## config.mk

```make
export PLATFORM = asap7
export DESIGN_NAME = mlp_ctrl_pipe
export DESIGN_NICKNAME = d
export VERILOG_FILES = /design/src/rtl/mlp_ctrl_pipe.sv
export SDC_FILE = /design/constraint.sdc
export NUM_CORES = 1
export LEC_CHECK = 0
export BUFFER_PORTS_ARGS = -buffer_cell BUFx2_ASAP7_75t_R
export CAP_MARGIN = 20
export CORE_MARGIN = 1
export CORE_UTILIZATION = 32
export CORNER = TC
export DETAILED_ROUTE_END_ITERATION = 6
export HOLD_SLACK_MARGIN = 6.0
export SLEW_MARGIN = 20
export SYNTH_ARGS = -nofsm -noshare
export SYNTH_HDL_FRONTEND = slang
export SYNTH_SLANG_ARGS = --single-unit
```

## constraint.sdc

```tcl
# times in ps, capacitances in fF
create_clock -name clk -period 335 [get_ports clk]
set_input_delay 67 -clock clk [delete_from_list [all_inputs] [get_ports clk]]
set_output_delay 67 -clock clk [all_outputs]
set_load 3 [all_outputs]
```

## src/rtl/mlp_ctrl_pipe.sv

```systemverilog
`default_nettype none
// ============================================================================
// Module   : mlp_ctrl_pipe
// Function : Elastic DEPTH-stage buffer for the MLP controller control bundle,
//            with bubble collapsing, synchronous flush on run=0 and occupancy.
// Revision : 1.0 - initial release
// ============================================================================
module mlp_ctrl_pipe #(
    parameter int DATA_W = 43,
    parameter int DEPTH  = 2
) (
    input  logic                       clk,
    input  logic                       rst_n,
    input  logic                       run,
    input  logic                       in_valid,
    input  logic [DATA_W-1:0]          in_data,
    output logic                       in_ready,
    output logic                       out_valid,
    output logic [DATA_W-1:0]          out_data,
    input  logic                       out_ready,
    output logic [$clog2(DEPTH+1)-1:0] occupancy
);

    localparam int OCC_W = $clog2(DEPTH+1);

    logic [DEPTH-1:0]  r_v;
    logic [DATA_W-1:0] r_d [DEPTH];
    logic [OCC_W-1:0]  r_occ;

    logic [DEPTH-1:0]  w_acc;
    logic [DEPTH-1:0]  w_src_v;
    logic [DATA_W-1:0] w_src_d [DEPTH];
    logic              w_in_xfer;
    logic              w_out_xfer;

    generate
        for (genvar k = 0; k < DEPTH; k++) begin : g_stage
            // A stage may load when any stage from here to the output has a hole
            // or the sink drains; flattened form of the ripple accept chain.
            assign w_acc[k] = out_ready | ~(&r_v[DEPTH-1:k]);
            if (k == 0) begin : g_head
                assign w_src_v[k] = in_valid;
                assign w_src_d[k] = in_data;
            end else begin : g_body
                assign w_src_v[k] = r_v[k-1];
                assign w_src_d[k] = r_d[k-1];
            end
        end
    endgenerate

    assign in_ready   = run & w_acc[0];
    assign w_in_xfer  = in_valid & in_ready;
    assign w_out_xfer = r_v[DEPTH-1] & out_ready;

    always_ff @(posedge clk or negedge rst_n) begin
        if (!rst_n) begin
            r_v <= '0;
            for (int k = 0; k < DEPTH; k++) begin
                r_d[k] <= '0;
            end
        end else if (!run) begin
            r_v <= '0;
            for (int k = 0; k < DEPTH; k++) begin
                r_d[k] <= '0;
            end
        end else begin
            for (int k = 0; k < DEPTH; k++) begin
                if (w_acc[k]) begin
                    r_v[k] <= w_src_v[k];
                    if (w_src_v[k]) begin
                        r_d[k] <= w_src_d[k];
                    end
                end
            end
        end
    end

    always_ff @(posedge clk or negedge rst_n) begin
        if (!rst_n) begin
            r_occ <= '0;
        end else if (!run) begin
            r_occ <= '0;
        end else if (w_in_xfer && !w_out_xfer) begin
            r_occ <= r_occ + OCC_W'(1);
        end else if (!w_in_xfer && w_out_xfer) begin
            r_occ <= r_occ - OCC_W'(1);
        end
    end

    assign out_valid = r_v[DEPTH-1];
    assign out_data  = r_d[DEPTH-1];
    assign occupancy = r_occ;

endmodule
`default_nettype wire

```

==> impl_metrics.json, run 1 <==
{
  "finalMaxSlewViolations": 0,
  "post_cts_resized": 0,
  "outcome": "completed",
  "p_int_uw": 330.2,
  "gp_congestion": 0.5426,
  "synthCells": 352,
  "cts_tree": "done",
  "yosysSeqAreaShare_pct": 59.82,
  "worstReg2RegStart": "r_v[1]$_DFFE_PN0P_",
  "crit_path_end_kind": "primary output",
  "cts_hold_buf": 1,
  "final.hold.worst_slack_ps": 13.41,
  "worstSetupStartpoint": "r_v[1]$_DFFE_PN0P_",
  "chipHeight_um": 15.35,
  "pre_cts_slack_ps": 79.61,
  "netlist_area_sq_um": 57.04,
  "yosys-top-cells-area": "DFFASRHQNx1, OAI22x1, AO22x1",
  "rows": 49,
  "port_buffers": 94,
  "hold_path_class": "in2async",
  "power_density_nw_per_um2": 7097,
  "maxSlewHeadroom_pct": 64.98,
  "final_common_cell": "BUFx2",
  "crit_path_cell_trace": "OR3x2 -> AND2x2 -> BUFx2",
  "htreeDepth": 3,
  "clk_path_buf_depth": 2,
  "clk_latency_ps": 64,
  "grt-ovfl-total": 0,
  "cts_sinks": 90,
  "worstReg2RegEnd": "occupancy[1]$_DFFE_PN0P_",
  "period_minus_slack_ps": 306.4,
  "core-area_sq_um": 175.7,
  "drive_gt1_share_pct": 26.25,
  "hold_viol": 0,
  "grt_pass1_wl_mm": 1.682,
  "fin_ws_ps": 28.60,
  "netSwitchingFraction_pct": 32.25,
  "areaGrowthSynthToFinish_pct": 20.42,
  "finalCritPeriodShare_pct": 91.46,
  "clk_pin_slew_worst_paths_ps": 25,
  "die-area_sq_um": 235.6,
  "r2r.worst_path.cells": 5,
  "drv_cap": 0,
  "critPathArrivalTime_ps": 239,
  "combPwrFrac_pct": 15.4,
  "drt_iter0_drc": 103,
  "synth_seq_cells": 90,
  "reg2reg_slack_ps": 88,
  "crit_fanout": 5,
  "max_stage_delay_ps": 78,
  "drc": 0,
  "groute.usage.overall_pct": 5.709,
  "cts-root-buf": "BUFx4",
  "vias_per_cell": 5.829,
  "synth_top_area_cell": "DFFASRHQNx1",
  "worstSetupPathType": "reg2out",
  "grt_max_degree": 52,
  "grt_pass1_vias": 3389,
  "antenna_left": 0,
  "ir_drop_mv": 1.794,
  "syn_area_per_cell_sq_um": 0.1620,
  "rsz0062_at_grt": "false",
  "n_antenna_cell": 0,
  "finalSetupViolCount": 0,
  "dr.pass1.iters": 2,
  "cp-endpoint": "in_ready",
  "cts_buffers": 9,
  "wire_per_inst_um": 1.752,
  "start_util_pct": 32.45,
  "power_frac_clock_pct": 39.0,
  "fmax_mhz": 3264,
  "dieWidth_um": 15.35,
  "yosysWarnings": 1,
  "leakage_uw": 0.03926,
  "tightest_slew_ps": 112.1,
  "finClkSkew_ps": 4.258,
  "wl_mm": 1.046,
  "num_vias": 3480,
  "netlist.area_leader.share_pct": 59.82,
  "final_cell_mix": "BUFx2, INVx1, DFFASRHQNx1, TIEHIx1",
  "synth_cell_types": 20,
  "setup_tns_ps": 0,
  "postCtsSetupRepairBufs": 0,
  "num_io_pins": 95,
  "fin_nets": 542,
  "cp-start-kind": "register",
  "hpwl_um": 742.7,
  "slowest_stage": "DFFASRHQNx1",
  "cp_data_required_time_ps": 268,
  "seqPwrFrac_pct": 45.6,
  "power_switching_uw": 157.2
}
[final cells by class]
type,instances,area (sq um)
clock buffer,15,1.691
tap,98,2.858
multi-input combinational,106,14.10
inverter,93,4.068
sequential,90,34.12
fill,904,107.1
timing repair buffer,104,7.844
clock inverter,1,0.07290
tie,90,3.937
[how the worst min path moves through the flow]
stage                               end  slack, ps  cells past startpoint
6_report       out_data[15]$_DFFE_PN0P_         13                      2
2_1_floorplan  occupancy[0]$_DFFE_PN0P_         46                      0
3_5_place_dp   out_data[23]$_DFFE_PN0P_         57                      1
4_1_cts        out_data[15]$_DFFE_PN0P_         12                      2
5_1_grt        out_data[15]$_DFFE_PN0P_         10                      2
3_3_place_gp    out_data[9]$_DFFE_PN0P_         56                      1
[power by group through the flow]
stage	logic [uW]	registers, uW	clock network [uW]
global route	80.2	223	204
CTS	75.7	223	195
detailed placement	75.2	229	0
finish	74.9	222	190
global placement	74.8	229	0
floorplan	53.8	228	0
[cells in the mapped netlist, drive strengths merged]
cell type,instances
DFFASRHQN,90
XNOR2,2
AO22,43
OAI22,43
OA211,1
TIEHI,1
NOR3,1
AOI21,2
INV,93
NOR2,1
OAI21,1
BUF,62
OA21,5
OR3,3
AND3,1
AND2,3
[state kept, by name, indices dropped and copies added (netlist names)]
register,flops
r_v,2
occupancy,2
r_d,43
out_data,43
[cell families after synthesis]
family	Yosys count	synth area share, %
flops	90	59.82
compound gates	95	22.60
other cells	1	0.07669
buf+inv	155	15.39
xor+xnor	2	0.5879
simple gates	9	1.534
[worst max-delay path, delay by kind of cell, from the launching register on]
family        cells  cell delay (ps)
flops             1               77
simple gates      2               74
buf+inv           1               23
[layer usage]
metal / vias to the layer above / part of all wire (%) / wire [um] / global-route usage (%)
M1: 1282 / - / - / -
M2: 1920 / 39 / 410 / 13.04
M6: 0 / 0 / 0 / 0
M4: 61 / 11 / 111 / 2.522
M5: 0 / 4.7 / 49 / 2.250
M7: - / 0 / 0 / 0
M3: 217 / 45 / 475 / 10.46
[metrics by stage]
stage	cell area, sq um	cells	power, uW	util [%]
2_1_floorplan	60.93	441	281.5	-
4_1_cts	68.69	597	492.9	39.08
6_report	68.69	597	487.5	39.08
5_1_grt	68.69	597	507.4	39.08
3_5_place_dp	66.85	580	304.2	38.04
3_3_place_gp	66.85	580	303.5	38.04
Power figures use the tool's default switching activity.
==> run 2: changes to the inputs <==
--- a/config.mk
+++ b/config.mk
@@ -13,4 +13,5 @@
 export DETAILED_ROUTE_END_ITERATION = 6
 export HOLD_SLACK_MARGIN = 6.0
+export SETUP_SLACK_MARGIN = 30.0
 export SLEW_MARGIN = 20
 export SYNTH_ARGS = -nofsm -noshare
==> constraint.sdc (replaced) <==
# times in ps, capacitances in fF
create_clock -name clk -period 335 [get_ports clk]
set_input_delay 67 -clock clk [delete_from_list [all_inputs] [get_ports clk]]
set_output_delay 67 -clock clk [all_outputs]
set_load 10 [all_outputs]
==> run 2 against run 1 <==
Against the previous run: power rose by 4.3%; worst hold slack got worse by 2.7 ps; combinational power rose by 21%; wire length rose by 0.76%; first-iteration DRC count rose by 9.7%; non-clock buffer count rose by 2; critical endpoint unchanged.
==> impl_metrics.json, run 2 (same netlist as run 1, synthesis figures left out) <==
{
  "cts_tree": "done",
  "slowest_stage": "DFFASRHQNx1",
  "seqPwrFrac_pct": 43.7,
  "placed_cells": 579,
  "gp_congestion": 0.5480,
  "cp_data_required_time_ps": 268,
  "finalCritPeriodShare_pct": 87.85,
  "critPathArrivalTime_ps": 227,
  "drive_gt1_share_pct": 26.55,
  "clk_path_buf_depth": 2,
  "final_cell_mix": "BUFx2, INVx1, DFFASRHQNx1, TIEHIx1",
  "dieWidth_um": 15.35,
  "grt_pass1_vias": 3432,
  "path_buf_inv": 1,
  "num_vias": 3429,
  "hpwl_um": 733,
  "vias_per_cell": 5.725,
  "clk_pin_slew_worst_paths_ps": 25,
  "drt_iter0_drc": 113,
  "crit_path_cell_trace": "OR3x2 -> AND2x2 -> BUFx3",
  "leakage_uw": 0.04001,
  "chipHeight_um": 15.35,
  "crit_path_end_kind": "primary output",
  "fmax_mhz": 3398,
  "ir_drop_mv": 1.868,
  "rows": 49,
  "drc": 0,
  "power_switching_uw": 172.9,
  "p_int_uw": 335.4,
  "wl_mm": 1.054,
  "finalSetupViolCount": 0,
  "num_io_pins": 95,
  "wl_m3_um": 488,
  "die-area_sq_um": 235.6,
  "m2Wirelength_um": 395,
  "areaGrowthSynthToFinish_pct": 21.01,
  "grt_max_degree": 44,
  "grt-ovfl-total": 0,
  "htreeDepth": 3,
  "port_buffers": 94,
  "wire_per_inst_um": 1.760,
  "groute.usage.overall_pct": 5.782,
  "tightest_slew_ps": 115.0,
  "netSwitchingFraction_pct": 34.02,
  "cp-start-kind": "register",
  "final_common_cell": "BUFx2",
  "rsz0062_at_grt": "false",
  "setup_tns_ps": 0,
  "n_antenna_cell": 0,
  "core-area_sq_um": 175.7,
  "period_minus_slack_ps": 294.3,
  "start_util_pct": 32.45,
  "power_density_nw_per_um2": 7366,
  "critPathTopFamily": "simple AND/OR/NAND/NOR gates",
  "hold_viol": 0,
  "power_frac_clock_pct": 38.5,
  "grt_pass1_wl_mm": 1.699,
  "max_stage_delay_ps": 65,
  "dr.pass1.iters": 3,
  "outcome": "completed",
  "hold_path_class": "in2async",
  "maxSlewHeadroom_pct": 64.07,
  "cts-root-buf": "BUFx4",
  "fin_nets": 544,
  "crit_fanout": 5,
  "cts_hold_buf": 0,
  "antenna_left": 0,
  "dr_wl_m4_um": 113,
  "finalMaxSlewViolations": 0,
  "cts_sinks": 90,
  "cts_buffers": 9,
  "worstSetupPathType": "reg2out",
  "combPwrFrac_pct": 17.8,
  "finClkSkew_ps": 3.846,
  "clk_latency_ps": 64,
  "drv_cap": 0,
  "final_cells": 599
}
run 2: cell count changes in the layout (fill, tap and decap cells not counted), sizes merged:
| cell | delta |
|---|---|
| BUF | +2 |
run 2: cell type report:
type / instances / area (sq um)
fill: 848 / 106.7
sequential: 90 / 34.12
multi-input combinational: 106 / 14.10
timing repair buffer: 106 / 8.106
inverter: 93 / 4.068
tie: 90 / 3.937
tap: 98 / 2.858
clock buffer: 15 / 1.764
clock inverter: 1 / 0.07290
run 2: power by group through the flow:
| stage | sequential, uW | clock (uW) | combinational, uW |
|---|---|---|---|
| floorplan | 228 | 0 | 68.3 |
| global placement | 229 | 0 | 89.0 |
| detailed placement | 229 | 0 | 89.5 |
| CTS | 222 | 200 | 90.9 |
| global route | 223 | 208 | 95.9 |
| finish | 222 | 196 | 90.3 |
run 2: stage by stage:
step | hold WS (ps) | cell area (sq um) | util, % | power [uW] | worst slack (ps)
after floorplan | 45.84 | 60.93 | - | 296.0 | 86.07
after global placement | 56.71 | 66.82 | 38.02 | 317.7 | 78.31
after detailed placement | 56.55 | 66.82 | 38.02 | 318.4 | 76.68
after CTS | 9.731 | 68.85 | 39.17 | 513.2 | 36.13
after global routing | 9.854 | 69.02 | 39.27 | 527.3 | 30.42
final | 10.72 | 69.02 | 39.27 | 508.4 | 40.71
run 2: worst paths after layout:
path	from	to	slack, ps	cells past startpoint
min in group clk	in_data[13]	r_d[56]$_DFFE_PN0P_	20	2
worst min-delay path	rst_n	out_data[22]$_DFFE_PN0P_	11	1
max in group asynchronous	rst_n	out_data[3]$_DFFE_PN0P_	233	2
worst max register to register	r_v[1]$_DFFE_PN0P_	out_data[30]$_DFFE_PN0P_	93	5
worst min register to register	r_d[58]$_DFFE_PN0P_	out_data[15]$_DFFE_PN0P_	52	1
worst max-delay path	r_v[0]$_DFFE_PN0P_	in_ready	41	3
run 2: metal layers:
metal	GRT usage [%]	up-vias	share of wire, %
M7	0	-	0
M6	0	0	0
M5	2.427	0	5.4
M4	2.743	66	11
M3	10.62	205	46
M2	12.87	1872	37
M1	-	1286	-
run 2: repair_timing:
item                                    in CTS  in global routing
hold endpoints to repair                     0                  0
pin swaps                                    0                  1
gates cloned                                 0                  0
resized for setup                            1                  0
endpoints found under the setup margin       1                  1
setup buffers                                2                  2
